## src/rtl/dmem_arbiter_if.sv

```systemverilog
// dmem_arbiter_if: two-requester data-memory bus between requesters, arbiter and data memory
// Signals: r0_*/r1_* req/we/func3/addr/wdata in, gnt/rvalid/rdata/err back;
//          mem_addr/mem_func3/mem_wdata/mem_wen to memory, mem_rdata from memory.
// Modports: slave = arbiter side, master = requesters plus memory side.
interface dmem_arbiter_if #(
    parameter int AW = 32,
    parameter int DW = 32
);
    logic          r0_req, r1_req;
    logic          r0_we, r1_we;
    logic [2:0]    r0_func3, r1_func3;
    logic [AW-1:0] r0_addr, r1_addr;
    logic [DW-1:0] r0_wdata, r1_wdata;
    logic          r0_gnt, r1_gnt;
    logic          r0_rvalid, r1_rvalid;
    logic [DW-1:0] r0_rdata, r1_rdata;
    logic          r0_err, r1_err;
    logic [AW-1:0] mem_addr;
    logic [2:0]    mem_func3;
    logic [DW-1:0] mem_wdata;
    logic          mem_wen;
    logic [DW-1:0] mem_rdata;

    modport slave (
        input  r0_req, r1_req, r0_we, r1_we, r0_func3, r1_func3,
               r0_addr, r1_addr, r0_wdata, r1_wdata, mem_rdata,
        output r0_gnt, r1_gnt, r0_rvalid, r1_rvalid, r0_rdata, r1_rdata,
               r0_err, r1_err, mem_addr, mem_func3, mem_wdata, mem_wen
    );

    modport master (
        output r0_req, r1_req, r0_we, r1_we, r0_func3, r1_func3,
               r0_addr, r1_addr, r0_wdata, r1_wdata, mem_rdata,
        input  r0_gnt, r1_gnt, r0_rvalid, r1_rvalid, r0_rdata, r1_rdata,
               r0_err, r1_err, mem_addr, mem_func3, mem_wdata, mem_wen
    );
endinterface

```

## src/rtl/dmem_arbiter.sv

```systemverilog
// dmem_arbiter: round-robin arbiter sharing one data memory between two requesters
// Ports: clk (rising edge), rst_n (async active-low),
//        bus (dmem_arbiter_if.slave): requester handshakes r0_*/r1_* and memory side mem_*.
module dmem_arbiter #(
    parameter int AW = 32,
    parameter int DW = 32
) (
    input  logic          clk,
    input  logic          rst_n,
    dmem_arbiter_if.slave bus
);
    typedef enum logic [1:0] {IDLE, ACCESS, RESP} state_t;

    state_t        r_state;
    logic          r_last, r_own, r_we, r_wen, r_err, r_rv0, r_rv1;
    logic [2:0]    r_f3;
    logic [AW-1:0] r_addr;
    logic [DW-1:0] r_wdata, r_rdata;

    logic          w_go, w_pick1, w_we, w_bad;
    logic [2:0]    w_f3;
    logic [AW-1:0] w_addr;
    logic [DW-1:0] w_wdata;

    // r1 wins when it asks alone, or on a tie when r0 was granted last
    assign w_pick1 = bus.r1_req & (~bus.r0_req | ~r_last);
    // grants are suppressed during reset so every output reads 0 while rst_n is low
    assign w_go    = rst_n & (r_state == IDLE) & (bus.r0_req | bus.r1_req);
    assign w_we    = w_pick1 ? bus.r1_we    : bus.r0_we;
    assign w_f3    = w_pick1 ? bus.r1_func3 : bus.r0_func3;
    assign w_addr  = w_pick1 ? bus.r1_addr  : bus.r0_addr;
    assign w_wdata = w_pick1 ? bus.r1_wdata : bus.r0_wdata;
    // size code 11 is illegal; halfword needs addr[0]=0, word needs addr[1:0]=00
    assign w_bad   = (w_f3[1:0] == 2'b11)
                   | ((w_f3[1:0] == 2'b10) & (w_addr[1:0] != 2'b00))
                   | ((w_f3[1:0] == 2'b01) & w_addr[0]);

    assign bus.r0_gnt    = w_go & ~w_pick1;
    assign bus.r1_gnt    = w_go & w_pick1;
    assign bus.r0_rvalid = r_rv0;
    assign bus.r1_rvalid = r_rv1;
    assign bus.r0_rdata  = r_rdata & {DW{r_rv0}};
    assign bus.r1_rdata  = r_rdata & {DW{r_rv1}};
    assign bus.r0_err    = r_err & r_rv0;
    assign bus.r1_err    = r_err & r_rv1;
    assign bus.mem_addr  = r_addr;
    assign bus.mem_func3 = r_f3;
    assign bus.mem_wdata = r_wdata;
    assign bus.mem_wen   = r_wen;

    always_ff @(posedge clk or negedge rst_n) begin
        if (!rst_n) begin
            r_state <= IDLE;
            r_last  <= 1'b1;
            r_own   <= 1'b0;
            r_we    <= 1'b0;
            r_wen   <= 1'b0;
            r_err   <= 1'b0;
            r_rv0   <= 1'b0;
            r_rv1   <= 1'b0;
            r_f3    <= '0;
            r_addr  <= '0;
            r_wdata <= '0;
            r_rdata <= '0;
        end else begin
            case (r_state)
                IDLE: if (w_go) begin
                    r_last  <= w_pick1;
                    r_own   <= w_pick1;
                    r_we    <= w_we;
                    r_f3    <= w_f3;
                    r_addr  <= w_addr;
                    r_wdata <= w_wdata;
                    if (w_bad) begin
                        r_state <= RESP;
                        r_err   <= 1'b1;
                        r_rdata <= '0;
                        r_rv0   <= ~w_pick1;
                        r_rv1   <= w_pick1;
                    end else begin
                        r_state <= ACCESS;
                        r_wen   <= w_we;
                    end
                end
                ACCESS: begin
                    r_state <= RESP;
                    r_wen   <= 1'b0;
                    r_err   <= 1'b0;
                    r_rdata <= r_we ? '0 : bus.mem_rdata;
                    r_rv0   <= ~r_own;
                    r_rv1   <= r_own;
                end
                RESP: begin
                    r_state <= IDLE;
                    r_err   <= 1'b0;
                    r_rdata <= '0;
                    r_rv0   <= 1'b0;
                    r_rv1   <= 1'b0;
                end
                default: r_state <= IDLE;
            endcase
        end
    end
endmodule

```

## src/flat_wrapper.sv

```systemverilog
// flat-port wrapper written by rule: the top's interface ports become plain ports
module dmem_arbiter_flat 
#(
    parameter int AW = 32,
    parameter int DW = 32
)
  (clk, rst_n, bus_r0_req, bus_r1_req, bus_r0_we, bus_r1_we, bus_r0_func3, bus_r1_func3, bus_r0_addr, bus_r1_addr, bus_r0_wdata, bus_r1_wdata, bus_mem_rdata, bus_r0_gnt, bus_r1_gnt, bus_r0_rvalid, bus_r1_rvalid, bus_r0_rdata, bus_r1_rdata, bus_r0_err, bus_r1_err, bus_mem_addr, bus_mem_func3, bus_mem_wdata, bus_mem_wen);
  dmem_arbiter_if #(.AW(AW), .DW(DW)) bus_i ();
  input  logic clk;
  input  logic rst_n;
  input wire logic [$bits(bus_i.r0_req)-1:0] bus_r0_req;
  input wire logic [$bits(bus_i.r1_req)-1:0] bus_r1_req;
  input wire logic [$bits(bus_i.r0_we)-1:0] bus_r0_we;
  input wire logic [$bits(bus_i.r1_we)-1:0] bus_r1_we;
  input wire logic [$bits(bus_i.r0_func3)-1:0] bus_r0_func3;
  input wire logic [$bits(bus_i.r1_func3)-1:0] bus_r1_func3;
  input wire logic [$bits(bus_i.r0_addr)-1:0] bus_r0_addr;
  input wire logic [$bits(bus_i.r1_addr)-1:0] bus_r1_addr;
  input wire logic [$bits(bus_i.r0_wdata)-1:0] bus_r0_wdata;
  input wire logic [$bits(bus_i.r1_wdata)-1:0] bus_r1_wdata;
  input wire logic [$bits(bus_i.mem_rdata)-1:0] bus_mem_rdata;
  output wire logic [$bits(bus_i.r0_gnt)-1:0] bus_r0_gnt;
  output wire logic [$bits(bus_i.r1_gnt)-1:0] bus_r1_gnt;
  output wire logic [$bits(bus_i.r0_rvalid)-1:0] bus_r0_rvalid;
  output wire logic [$bits(bus_i.r1_rvalid)-1:0] bus_r1_rvalid;
  output wire logic [$bits(bus_i.r0_rdata)-1:0] bus_r0_rdata;
  output wire logic [$bits(bus_i.r1_rdata)-1:0] bus_r1_rdata;
  output wire logic [$bits(bus_i.r0_err)-1:0] bus_r0_err;
  output wire logic [$bits(bus_i.r1_err)-1:0] bus_r1_err;
  output wire logic [$bits(bus_i.mem_addr)-1:0] bus_mem_addr;
  output wire logic [$bits(bus_i.mem_func3)-1:0] bus_mem_func3;
  output wire logic [$bits(bus_i.mem_wdata)-1:0] bus_mem_wdata;
  output wire logic [$bits(bus_i.mem_wen)-1:0] bus_mem_wen;
  assign bus_i.r0_req = bus_r0_req;
  assign bus_i.r1_req = bus_r1_req;
  assign bus_i.r0_we = bus_r0_we;
  assign bus_i.r1_we = bus_r1_we;
  assign bus_i.r0_func3 = bus_r0_func3;
  assign bus_i.r1_func3 = bus_r1_func3;
  assign bus_i.r0_addr = bus_r0_addr;
  assign bus_i.r1_addr = bus_r1_addr;
  assign bus_i.r0_wdata = bus_r0_wdata;
  assign bus_i.r1_wdata = bus_r1_wdata;
  assign bus_i.mem_rdata = bus_mem_rdata;
  assign bus_r0_gnt = bus_i.r0_gnt;
  assign bus_r1_gnt = bus_i.r1_gnt;
  assign bus_r0_rvalid = bus_i.r0_rvalid;
  assign bus_r1_rvalid = bus_i.r1_rvalid;
  assign bus_r0_rdata = bus_i.r0_rdata;
  assign bus_r1_rdata = bus_i.r1_rdata;
  assign bus_r0_err = bus_i.r0_err;
  assign bus_r1_err = bus_i.r1_err;
  assign bus_mem_addr = bus_i.mem_addr;
  assign bus_mem_func3 = bus_i.mem_func3;
  assign bus_mem_wdata = bus_i.mem_wdata;
  assign bus_mem_wen = bus_i.mem_wen;
  dmem_arbiter #(.AW(AW), .DW(DW)) u_core (.clk(clk), .rst_n(rst_n), .bus(bus_i));
endmodule
```

## config.mk

```make
export PLATFORM = asap7
export DESIGN_NAME = dmem_arbiter_flat
export DESIGN_NICKNAME = d
export VERILOG_FILES = /design/src/rtl/dmem_arbiter_if.sv /design/src/rtl/dmem_arbiter.sv /design/src/flat_wrapper.sv
export SDC_FILE = /design/constraint.sdc
export NUM_CORES = 1
export LEC_CHECK = 0
export CAP_MARGIN = 40
export CORE_MARGIN = 1
export CORE_UTILIZATION = 55
export CORNER = WC
export DETAILED_ROUTE_END_ITERATION = 16
export DONT_BUFFER_PORTS = 1
export GPL_TIMING_DRIVEN = 0
export PLACE_DENSITY = 0.73
export SYNTH_ARGS = -nofsm -noshare
export SYNTH_HDL_FRONTEND = slang
export SYNTH_SLANG_ARGS = --single-unit
```

## constraint.sdc

```tcl
# times in ps, capacitances in fF
create_clock -name clk -period 836 [get_ports clk]
set_input_delay 41.8 -clock clk [delete_from_list [all_inputs] [get_ports clk]]
set_output_delay 41.8 -clock clk [all_outputs]
set_load 10 [all_outputs]
```

==> PnR_summary.wiki, run 1 <==
{| class="wikitable"
! Metric !! Value
|-
| Status || complete, no violations
|-
| Setup WS post-layout || between 200 and 300 ps
|-
| M4 wirelength from detailed routing || between 300 and 400 µm
|-
| Fraction of post-synthesis cell area in the top cell type by area || a little under half
|-
| Capture instance of the worst register-to-register path || u_core.r_rdata[6]
|-
| Post-Synthesis Cell Area || 88.7 µm²
|-
| Post-layout net count || between 1k and 1.5k
|-
| Worst skew pair latency || 97 ps
|-
| Top Metal Used || M5
|-
| Max Clk Rate || 1.84 GHz
|-
| Antenna Violating Nets Remaining || 0
|-
| WL M3 || around 990 µm
|-
| Warnings, synthesis || 1
|-
| Clock sink count || 108
|-
| Vertical die dimension || between 10 and 15 µm
|-
| Post-synth top area cell || DFFASRHQNx1_ASAP7_75t_R
|-
| M2 wire length || 661 µm
|-
| R2R cell count || 7
|-
| Worst setup slack before clock tree synthesis || roughly 400 ps
|-
| Number of global-route vias before repair || 6495
|-
| Floorplan row count || 46
|-
| Number of buffers created by CTS || 9
|-
| Root Driver || BUFx4_ASAP7_75t_R
|-
| Die Width || ~15 µm
|-
| R2R setup slack || between 300 and 400 ps
|-
| Crit path DAT || 501 ps
|-
| Cell leakage power || approximately 1100 nW
|-
| Hold-fix buffers, CTS || approximately 110
|-
| Max VDD drop || between 1 and 1.5 mV
|-
| Number of antenna repair diodes || 0
|-
| GPL Wtd Cong || around 0.6
|-
| DIE AREA || around 220 µm²
|-
| Post-CTS setup repair buffer count || 0
|-
| Cell Pwr Density || between 5000 and 6000 nW/µm²
|-
| Ports placed on the boundary || between 300 and 400
|-
| Critical path required time || around 800 ps
|-
| Count of pins over their slew limit || 0
|-
| Mean instance size in the synthesized netlist || about 0.13 µm²
|-
| Initial Util || ~57%
|-
| Post-synthesis instance total || between 600 and 700
|-
| # DRC || 0
|-
| Via count || just under 7k
|-
| Critical path launch point type || register
|-
| Relative area change from synthesis to final layout || 22.5%
|-
| Pin count of the biggest net entering global routing || a little over 90
|-
| Area of the placeable core || ~160 µm²
|-
| Clock transition time at the flip-flop clock pins of the worst setup and hold paths || approximately 45 ps
|-
| Worst slew margin relative to its limit || 11.6%
|-
| Register area share after synthesis || approximately 46%
|-
| Class of the most critical setup path || register to output pin
|-
| Total iterations of the first detailed-routing run || 4
|-
| Ratio of final minimum period to clock period || 64.9%
|-
| Top area cells in the synthesized netlist || DFFASRHQNx1_ASAP7_75t_R 46%, AND2x2_ASAP7_75t_R 13%, OA21x2_ASAP7_75t_R 8.2%
|-
| #FFs+latches synth || around 110
|-
| CTS tree || done
|-
| DPL Wire Length || 1.62 mm
|-
| Tightest Pin Transition || between 200 and 300 ps
|-
| DR vias/cell || 6.66
|-
| IO Port Bufs || 0
|-
| Overall fraction of global-route tracks in use || 12.1%
|-
| Routed length per placed instance || around 2.2 µm
|-
| Count of maximum capacitance violations || 0
|-
| Number of setup violations in the final report || 0
|-
| DRC marker count from the first detailed-route iteration || slightly above 90
|-
| Post-route clock skew || between 8 and 9 ps
|-
| Final Routed Wirelength || approximately 2.2 mm
|-
| Reg2reg start || u_core.r_last
|-
| Clock period minus worst slack || 543 ps
|-
| CTS HTree Levels || 3
|-
| Worst min-delay path class || input pin to async pin
|-
| Layout cell share with drive strength beyond 1 || between 40% and 50%
|-
| Final total negative setup slack || 0 ps
|-
| Crit path capture type || output pin
|-
| Remaining Overflow, GRT || 0
|-
| Final Hold Violating Endpoints || 0
|-
| Wire length of the first global-routing pass || between 3 and 4 mm
|-
| Maximum clock path buffer count || 2
|-
| Critical path fanouts, max || 10
|-
| RSZ-0062 raised after global routing || false
|-
| Distinct cell type count after synthesis || 25
|}
==> cells in the final DEF (no fill, tap or decap), drive strengths merged, types with 4 or more instances in the layout <==
| master | count |
|---|---|
| OAI21 | 4 |
| OA211 | 5 |
| AO22 | 33 |
| INV | 113 |
| DFFASRHQN | 108 |
| TIEHI | 108 |
| OR3 | 69 |
| NOR2 | 68 |
| NAND2 | 6 |
| OA21 | 71 |
| AND2 | 132 |
| BUF | 209 |
| AO21 | 5 |
==> stage by stage <==
stage / instance area (µm²) / instances / util (%) / hold slack (ps) / power [mW]
after floorplan: 93.4 / 778 / - / -1.04 / 0.461
after global placement: 96.0 / 870 / 61.2 / 16.3 / 0.480
after detailed placement: 96.0 / 870 / 61.2 / 16.1 / 0.483
after CTS: 105 / 991 / 67.1 / 1.50 / 0.553
after global routing: 109 / 1036 / 69.2 / -0.384 / 0.572
final: 109 / 1036 / 69.2 / 2.54 / 0.556
==> power breakdown <==
part           internal (mW)  switching, mW  total [mW]
logic                 0.0854          0.237       0.323
clock network         0.0210         0.0374      0.0584
registers              0.157         0.0171       0.175
total                  0.264          0.291       0.556
==> flip-flops by register name, summed over array words and instances (netlist names) <==
| register | cells |
|---|---|
| u_core.r_last | 1 |
| u_core.bus.r1_rvalid | 1 |
| u_core.r_own | 1 |
| u_core.bus.r0_rvalid | 1 |
| u_core.r_rdata | 32 |
| u_core.r_err | 1 |
| u_core.bus.mem_func3 | 3 |
| u_core.bus.mem_wdata | 32 |
| u_core.r_state | 2 |
| u_core.bus.mem_wen | 1 |
| u_core.bus.mem_addr | 32 |
| u_core.r_we | 1 |
==> cell type report <==
class                           instances  area, µm²
Multi-Input combinational cell        406       39.2
Inverter                              109       4.78
Tap cell                               92       2.68
Tie cell                              108       4.72
Clock inverter                          4      0.306
Clock buffer                           11       1.17
Fill cell                             853       48.3
Timing Repair Buffer                  151       11.1
Buffer                                 47       3.73
Sequential cell                       108       40.9
==> critical path: stages, from the launching register on <==
cell and delay [ps]:
DFFASRHQNx1_ASAP7_75t_R 87, BUFx2_ASAP7_75t_R 46, AND3x1_ASAP7_75t_R 43, BUFx2_ASAP7_75t_R 41, BUFx2_ASAP7_75t_R 57, NAND2x1_ASAP7_75t_R 35, INVx1_ASAP7_75t_R 89
==> how the worst max path moves through the flow <==
stage	start	endpoint	slack, ps	cells after the start
6_report	u_core.r_state[1]	bus_r1_gnt	293	6
5_1_grt	u_core.r_state[1]	bus_r1_gnt	270	6
4_1_cts	u_core.r_state[1]	bus_r1_gnt	287	6
3_5_place_dp	u_core.r_last	u_core.bus.mem_addr[9]	393	6
3_3_place_gp	u_core.r_last	u_core.bus.mem_wen	395	6
2_1_floorplan	u_core.r_last	u_core.bus.mem_wen	415	6
==> cells by family after synthesis <==
| kind of cell | Yosys count | share of synthesized area (%) |
|---|---|---|
| AND/OR/NAND/NOR | 283 | 28.2 |
| buffers and inverters | 156 | 9.60 |
| AO/OA/AOI/OAI | 123 | 16.0 |
| other | 1 | 0.0493 |
| flip-flops | 108 | 46.2 |
==> layer usage <==
layer,up-vias,global-route usage [%]
M4,180,6.72
M5,0,6.90
M2,3540,23.7
M1,2528,-
M6,0,0
M3,647,22.9
M7,-,0
==> Yosys cell counts <==
master	count
AND2x2_ASAP7_75t_R	132
AND3x1_ASAP7_75t_R	3
AND4x1_ASAP7_75t_R	2
AO21x1_ASAP7_75t_R	5
AO22x1_ASAP7_75t_R	5
AO22x2_ASAP7_75t_R	28
AO31x2_ASAP7_75t_R	1
AO32x1_ASAP7_75t_R	1
AOI21x1_ASAP7_75t_R	3
BUFx2_ASAP7_75t_R	42
BUFx3_ASAP7_75t_R	1
BUFx6f_ASAP7_75t_R	4
DFFASRHQNx1_ASAP7_75t_R	108
INVx1_ASAP7_75t_R	108
INVx2_ASAP7_75t_R	1
NAND2x1_ASAP7_75t_R	6
NAND3x2_ASAP7_75t_R	1
NOR2x1_ASAP7_75t_R	68
OA211x2_ASAP7_75t_R	5
OA21x2_ASAP7_75t_R	71
OAI21x1_ASAP7_75t_R	4
OR2x2_ASAP7_75t_R	2
OR3x1_ASAP7_75t_R	68
OR3x2_ASAP7_75t_R	1
TIEHIx1_ASAP7_75t_R	1
Note: power is estimated with default switching activity, not from simulation.
==> run 2: changes to the inputs <==
- clock period: 836 -> 520 ps (I/O delays scaled with it)
==> run 2 against run 1 <==
Compared with the run above: sequential share of layout area shrank 2.3 points; clock power grew 61%; utilization grew 4.6 points; design area grew 6.6%; clock-buffer cell count is the same; largest power group unchanged.
==> PnR_summary.wiki, run 2 (synthesis gave the netlist of run 1 again) <==
{| class="wikitable"
! Metric !! Value
|-
| Capture instance of the worst register-to-register path || u_core.bus.mem_addr[9]
|-
| Cell Pwr Density || 7880 nW/µm² (+54%)
|-
| Utilization of the core after routing || 73.8% (+4.6 points)
|-
| IO Port Bufs || 0 (unchanged)
|-
| Maximum clock path buffer count || 2 (unchanged)
|-
| Ordered cell list for the critical path || BUFx2, AND3x1, BUFx2, BUFx2, NAND2x1, INVx2
|-
| Initial Util || 56.5% (unchanged)
|-
| R2R setup slack || 39 ps (-318 ps)
|-
| Worst slew margin relative to its limit || 26.8% (+15 points)
|-
| Class of the most critical setup path || register to output pin
|-
| Wire length of the first global-routing pass || 3.42 mm (+4.1%)
|-
| WL M3 || 1.10 mm (+11%)
|-
| Worst skew pair latency || 96 ps (about the same)
|-
| DIE AREA || 216 µm² (unchanged)
|-
| Routed length per placed instance || 2.09 µm (-3.5%)
|-
| Number of global-route vias before repair || 7022 (+8.1%)
|-
| Number of buffers created by CTS || 9 (unchanged)
|-
| Most common cell after layout, fill and taps aside || BUFx2_ASAP7_75t_R
|-
| Layout cell share with drive strength beyond 1 || 53.3% (+5.1 points)
|-
| Worst min-delay path class || input pin to register
|-
| Number of setup violations in the final report || 0 (unchanged)
|-
| Post-layout net count || 1210 (+8.8%)
|-
| Clock period minus worst slack || just under 500 ps
|-
| Clock transition time at the flip-flop clock pins of the worst setup and hold paths || 44 ps (about the same)
|-
| Total iterations of the first detailed-routing run || 4 (unchanged)
|-
| Vertical die dimension || 14.7 µm (unchanged)
|-
| Tightest Pin Transition || 234 ps (-48.7 ps)
|-
| Cell leakage power || 1230 nW (+9.4%)
|-
| DR vias/cell || 6.52 (-2.1%)
|-
| Peak per-stage delay on the critical path || 87 ps (-2 ps)
|-
| Register Area || 40.9 µm² (unchanged)
|-
| R2R cell count || 7 (unchanged)
|-
| Via count || 7391 (+7.2%)
|-
| Count of maximum capacitance violations || 0 (unchanged)
|-
| Relative area change from synthesis to final layout || 30.6%
|-
| DPL Wire Length || 1.62 mm (unchanged)
|-
| Floorplan row count || 46 (unchanged)
|-
| # DRC || 0 (unchanged)
|-
| Area of the placeable core || 157 µm² (unchanged)
|-
| Post-route clock skew || 6.93 ps (-1.08 ps)
|-
| M2 Resource Use GR || 24.6% (+0.89 points)
|-
| Post-CTS setup repair buffer count || 0 (unchanged)
|-
| Crit path DAT || 470 ps (-31 ps)
|-
| Family with the most delay on the worst path || buffers and inverters
|-
| Final Routed Wirelength || 2.37 mm (+5.7%)
|-
| DRC marker count from the first detailed-route iteration || 151 (+62%)
|-
| Post-route non-filler standard cell count || 1134 (+9.5%)
|-
| Layer with the highest usage || M3
|-
| Most used cell, CP || BUFx2_ASAP7_75t_R
|-
| Max Clk Rate || 2.02 GHz
|-
| Pin count of the biggest net entering global routing || 94 (+1.1%)
|-
| Remaining Overflow, GRT || 0 (unchanged)
|-
| Crit path capture type || output pin
|-
| M2 wire length || 680 µm (+2.9%)
|-
| Ports placed on the boundary || 310 (unchanged)
|-
| RSZ-0062 raised after global routing || false
|-
| Global routing usage on M3 || 24.7% (+1.7 points)
|-
| Antenna Violating Nets Remaining || 0 (unchanged)
|-
| Clock sink count || 108 (unchanged)
|-
| Buf/Inv on CP || 4 (unchanged)
|-
| Ratio of final minimum period to clock period || between 90% and 100%
|-
| Count of pins over their slew limit || 0 (unchanged)
|-
| Multi-input combinational cell area || 39.2 µm² (about the same)
|-
| Die Width || 14.7 µm (unchanged)
|-
| Most used cells in the layout excluding fill and tap cells || 291 x BUFx2_ASAP7_75t_R, 132 x AND2x2_ASAP7_75t_R, 108 x DFFASRHQNx1_ASAP7_75t_R, 108 x TIEHIx1_ASAP7_75t_R, 107 x INVx1_ASAP7_75t_R
|-
| M4 wirelength from detailed routing || 388 µm (+5.4%)
|-
| Reg2reg start || u_core.r_last
|-
| Max VDD drop || 2.26 mV (+68%)
|-
| M4 Use GR || 6.29% (-0.43 points)
|-
| GPL Wtd Cong || 0.598 (unchanged)
|-
| Critical path required time || 494 ps (-300 ps)
|-
| Status || complete, no violations
|-
| Critical path fanouts, max || 10 (unchanged)
|-
| Logic depth of the worst setup path including buffers || 6 (unchanged)
|-
| Hold worst-path end || u_core.bus.mem_func3[1]
|-
| Min-delay src || bus_r0_func3[1]
|-
| Final total negative setup slack || 0 ps (unchanged)
|-
| Number of placed instances, taps included || 870 (unchanged)
|-
| Critical path launch point type || register
|-
| Number of cells on the worst hold path || 5
|-
| Final Hold Violating Endpoints || 0 (unchanged)
|-
| Cell type of the slowest stage on the worst timing path || DFFASRHQNx1_ASAP7_75t_R
|-
| CTS tree || done
|-
| Root Driver || BUFx4_ASAP7_75t_R
|-
| CTS HTree Levels || 3 (unchanged)
|-
| Overall fraction of global-route tracks in use || 12.5% (+0.43 points)
|-
| Number of antenna repair diodes || 0 (unchanged)
|-
| Filler cell count || 782 (-8.3%)
|}
run 2: area by class of cell:
| class | instances | area share [%] |
|---|---|---|
| Sequential cell | 108 | 35.4 |
| Multi-Input combinational cell | 406 | 33.8 |
| Timing Repair Buffer | 249 | 15.8 |
| Inverter | 109 | 4.14 |
| Tie cell | 108 | 4.08 |
| Buffer | 47 | 3.22 |
| Tap cell | 92 | 2.32 |
| Clock buffer | 11 | 1.01 |
| Clock inverter | 4 | 0.264 |
run 2: worst max-delay path by stage:
stage                 startpoint                endpoint  slack (ps)
6_report       u_core.r_state[1]              bus_r1_gnt          24
5_1_grt        u_core.r_state[1]              bus_r1_gnt           2
4_1_cts            u_core.r_last              bus_r0_gnt           7
3_5_place_dp       u_core.r_last  u_core.bus.mem_addr[9]          77
3_3_place_gp       u_core.r_last      u_core.bus.mem_wen          79
2_1_floorplan      u_core.r_last      u_core.bus.mem_wen          99
run 2: worst min-delay path: stages:
cell and delay (ps):
NAND2x1_ASAP7_75t_R 11, OA211x2_ASAP7_75t_R 33, BUFx2_ASAP7_75t_R 25, AOI21x1_ASAP7_75t_R 10
BUFx2_ASAP7_75t_R 26
run 2: routing by layer:
layer  part of all wire, %  vias up
M7                   0.042        -
M6                       0        2
M5                     8.5        2
M4                      16      187
M3                      46      721
M2                      29     3755
M1                       -     2724
run 2: repair_timing:
action,in CTS,in global routing
hold buffers,178,71
pin swaps,0,0
cloned,0,0
hold endpoints to repair,209,47
endpoints found under the setup margin,1,1
run 2: per-stage QoR:
stage                     power, mW  worst slack, ps  hold slack, ps  area, µm²
after floorplan               0.741             99.2           -16.8       93.4
after global placement        0.772             79.4           0.471       96.0
after detailed placement      0.776             76.7           0.256       96.0
after CTS                     0.902             6.90           -23.9        111
after global routing          0.939             1.58          0.0617        116
final                         0.912             24.0            5.37        116
run 2: report_power, final:
part	total (mW)	internal, mW	switching [mW]
clock network	0.0943	0.0338	0.0605
registers	0.281	0.253	0.0276
logic	0.537	0.150	0.387
==> run 3: changes to the inputs <==
- ABC_AREA: not set -> 1
- SKIP_LAST_GASP: not set -> 1
==> run 3 against run 2 <==
Compared with the run above: the flow now finishes with violations (hold timing, slew limit); non-clock buffer count rose by 99; synthesized area fell by 7.3%; sequential share of layout area fell by 0.55 points; sequential cell count did not move; first-iteration DRC count rose by 70%; register-to-register slack got worse by 18 ps; setup slack got worse by 2.9 ps; clock skew barely moved; wire length rose by 7.8%.
==> PnR_summary.wiki, run 3 <==
{| class="wikitable"
! Metric !! Value
|-
| Clock sink count || 108 (unchanged)
|-
| Register Area || 40.9 µm² (unchanged)
|-
| Filler cell count || 595 (-24%)
|-
| Ordered cell list for the critical path || AND2x2, INVx1, NOR2x2, BUFx3, BUFx2, BUFx2, NOR2x1, AO221x1, BUFx2, BUFx2
|-
| Clock transition time at the flip-flop clock pins of the worst setup and hold paths || 41 ps (-3 ps)
|-
| Reg2reg start || u_core.r_state[1]
|-
| Number of setup violations in the final report || 0 (unchanged)
|-
| Total Power Consumption || 1.07 mW (+17%)
|-
| Die Width || 14.2 µm (-3.2%)
|-
| Fraction of registers with async set/reset || 100% (unchanged)
|-
| Relative area change from synthesis to final layout || 43.0%
|-
| Fraction of post-synthesis cell area in the top cell type by area || 49.8% (+3.6 points)
|-
| Worst slew margin relative to its limit || -8.25% (-35 points)
|-
| Total iterations of the first detailed-routing run || 4 (unchanged)
|-
| Post-route clock skew || 6.90 ps (-0.0266 ps)
|-
| # DRC || 0 (unchanged)
|-
| Antenna Violating Nets Remaining || 0 (unchanged)
|-
| Setup WS post-layout || 21.0 ps (-2.93 ps)
|-
| Worst Hold Margin || -14.2 ps (-19.6 ps)
|-
| Worst skew pair latency || 96 ps (about the same)
|-
| Most used cell, CP || BUFx2_ASAP7_75t_R
|-
| GPL Wtd Cong || 0.591 (-1.2%)
|-
| Top area cells in the synthesized netlist || DFFASRHQNx1_ASAP7_75t_R 50%, NOR2x1_ASAP7_75t_R 15%, AO221x1_ASAP7_75t_R 11%
|-
| Power share of the combinational group || 58.1% (-0.8 points)
|-
| Post-synth top flop || DFFASRHQNx1_ASAP7_75t_R
|-
| Number of placed instances, taps included || 777 (-11%)
|-
| Most common cell in the netlist || NOR2x1_ASAP7_75t_R
|-
| IO Port Bufs || 0 (unchanged)
|-
| Mean instance size in the synthesized netlist || 0.141 µm² (+6.9%)
|-
| CTS HTree Levels || 3 (unchanged)
|-
| Post-synthesis instance total || 582 (-13%)
|-
| RSZ-0062 raised after global routing || false
|-
| Maximum clock path buffer count || 2 (unchanged)
|-
| Ratio of final minimum period to clock period || 96.0% (+0.56 points)
|-
| Min-delay src || bus_r1_addr[29]
|-
| Buf/Inv on CP || 6 (+2)
|-
| Root Driver || BUFx4_ASAP7_75t_R
|-
| Via count || 7770 (+5.1%)
|-
| Cell type of the slowest stage on the worst timing path || DFFASRHQNx1_ASAP7_75t_R
|-
| Internal power consumption || 0.504 mW (+15%)
|-
| Critical path launch point type || register
|-
| Violations in the final reports || hold timing, slew limit
|-
| Count of maximum capacitance violations || 0 (unchanged)
|-
| P_sw || 0.562 mW (+18%)
|-
| Final Hold Violating Endpoints || 26 (+26)
|-
| Post-route non-filler standard cell count || 1148 (+1.2%)
|-
| Post-synth top area cell || DFFASRHQNx1_ASAP7_75t_R
|-
| Vertical die dimension || 14.2 µm (-3.2%)
|-
| Number of global-route vias before repair || 6480 (-7.7%)
|-
| Sequential share of power || 31.4% (+0.6 points)
|-
| Most common cell after layout, fill and taps aside || BUFx2_ASAP7_75t_R
|-
| Leading cell types by count after synthesis || 145 x NOR2x1_ASAP7_75t_R, 119 x INVx1_ASAP7_75t_R, 108 x DFFASRHQNx1_ASAP7_75t_R
|-
| Status || finished with violations
|-
| Max VDD drop || 2.78 mV (+23%)
|-
| DR vias/cell || 6.77 (+3.8%)
|-
| Worst Setup SP || u_core.r_state[1]
|-
| Routed length per placed instance || 2.22 µm (+6.5%)
|-
| Cell Pwr Density || 9070 nW/µm² (+15%)
|-
| Crit path capture type || register
|-
| Final Routed Wirelength || 2.55 mm (+7.8%)
|-
| Warnings, synthesis || 1 (unchanged)
|-
| DPL Wire Length || 1.50 mm (-7.4%)
|-
| Worst min-delay path class || input pin to register
|-
| Wire length of the first global-routing pass || 3.20 mm (-6.4%)
|-
| Register area share after synthesis || 49.8% (+3.6 points)
|-
| Fraction of power spent switching nets || 52.7% (+0.64 points)
|-
| Area of the placeable core || 144 µm² (-8.0%)
|-
| Class of the most critical setup path || register to register
|-
| Critical path fanouts, max || 10 (unchanged)
|-
| Count of pins over their slew limit || 36 (+36)
|-
| Worst setup slack before clock tree synthesis || -14.6 ps (-91.3 ps)
|-
| Family with the most delay on the worst path || buffers and inverters
|-
| Peak per-stage delay on the critical path || 112 ps (+25 ps)
|-
| Ports placed on the boundary || 310 (unchanged)
|-
| Initial Util || 57.0% (+0.47 points)
|-
| Post-Synthesis Cell Area || 82.2 µm² (-7.3%)
|-
| Number of buffers created by CTS || 9 (unchanged)
|-
| Critical path required time || 590 ps (+96 ps)
|-
| Floorplan row count || 44 (-4.3%)
|-
| Post-layout net count || 1228 (+1.5%)
|-
| Clock period minus worst slack || 499 ps (+2.93 ps)
|-
| Cell leakage power || 1130 nW (-8.2%)
|-
| Pin count of the biggest net entering global routing || 109 (+16%)
|-
| Max Clk Rate || 2.00 GHz (-0.59%)
|-
| Remaining Overflow, GRT || 0 (unchanged)
|-
| Crit path DAT || 569 ps (+98 ps)
|-
| Clock network fraction of design power || 10.4% (about the same)
|-
| Multi-input combinational cell area || 33.0 µm² (-16%)
|-
| DRC marker count from the first detailed-route iteration || 257 (+70%)
|-
| Most used cells in the layout excluding fill and tap cells || 388 x BUFx2_ASAP7_75t_R, 144 x NOR2x1_ASAP7_75t_R, 119 x INVx1_ASAP7_75t_R
|-
| #FFs+latches synth || 108 (unchanged)
|-
| DIE AREA || 202 µm² (-6.3%)
|-
| Tightest Pin Transition || 346 ps (+112 ps)
|-
| Distinct cell type count after synthesis || 20 (-20%)
|-
| Layout cell share with drive strength beyond 1 || 39.4% (-14 points)
|-
| CTS tree || done
|-
| Overall fraction of global-route tracks in use || 12.6% (+0.054 points)
|-
| Number of antenna repair diodes || 0 (unchanged)
|}
[run 3: cell count changes after synthesis, sizes merged, moves of 10 or more]
cell / previous run / this run
NOR2: 68 / 146
OAI21: 4 / 37
INV: 109 / 119
OA21: 71 / 0
AO221: 0 / 63
AO22: 33 / 1
OR3: 69 / 32
AND2: 132 / 4
[run 3: metrics by stage]
stage	setup TNS, ps	util [%]	cell area [µm²]
after global placement	-59.4	62.0	89.5
after global routing	0	81.5	118
final	0	81.5	118
after floorplan	0	-	86.9
after detailed placement	-84.8	62.0	89.5
after CTS	0	71.6	103
[run 3: kinds of logic after synthesis]
kind of cell | after synthesis | share of synthesized area [%]
compound gates | 123 | 19.3
xor+xnor | 1 | 0.195
buf+inv | 158 | 10.1
flops | 108 | 49.8
other cells | 1 | 0.0532
simple gates | 191 | 20.5
[run 3: timing repair]
item,CTS,global route
pin swaps,0,0
cloned,0,0
hold endpoints to repair,211,98
endpoints found under the setup margin,9,1
hold buffers,159,192
setup buffers,1,4
[run 3: per-layer routing]
metal	up-vias	wire length [µm]	global-route usage, %	share of wire (%)
M7	-	0	0	0
M4	213	374	6.26	15
M1	2716	-	-	-
M5	0	220	7.15	8.6
M3	816	1260	24.7	49
M6	0	0	0	0
M2	4025	693	24.3	27
[run 3: power groups by stage]
stage | Sequential (mW) | Clock [mW] | Combinational (mW)
after floorplan | 0.327 | 0 | 0.469
after global placement | 0.335 | 0 | 0.497
after detailed placement | 0.335 | 0 | 0.500
after CTS | 0.331 | 0.111 | 0.561
after global routing | 0.338 | 0.118 | 0.636
final | 0.335 | 0.111 | 0.620
[run 3: layout make-up]
type | instances | area share [%]
Clock buffer | 15 | 1.61
Sequential cell | 108 | 34.8
Tie cell | 108 | 4.02
Inverter | 119 | 4.43
Timing Repair Buffer | 356 | 22.2
Multi-Input combinational cell | 315 | 28.0
Tap cell | 88 | 2.18
Buffer | 39 | 2.76
[run 3: tightest hold or removal path, cell delays in order]
cell,delay (ps)
BUFx2_ASAP7_75t_R,23
AO221x1_ASAP7_75t_R,34
BUFx2_ASAP7_75t_R,27
[run 3: final timing paths]
kind	end	slack [ps]	depth (start not counted)
worst max-delay path	u_core.bus.mem_addr[5]	21	10
worst min-delay path	u_core.bus.mem_addr[29]	-14	3
worst max register to register	u_core.bus.mem_addr[5]	21	10
worst min register to register	u_core.r_rdata[22]	88	1
max in group asynchronous	u_core.r_last	331	3
min in group asynchronous	u_core.r_rdata[5]	0.7	3
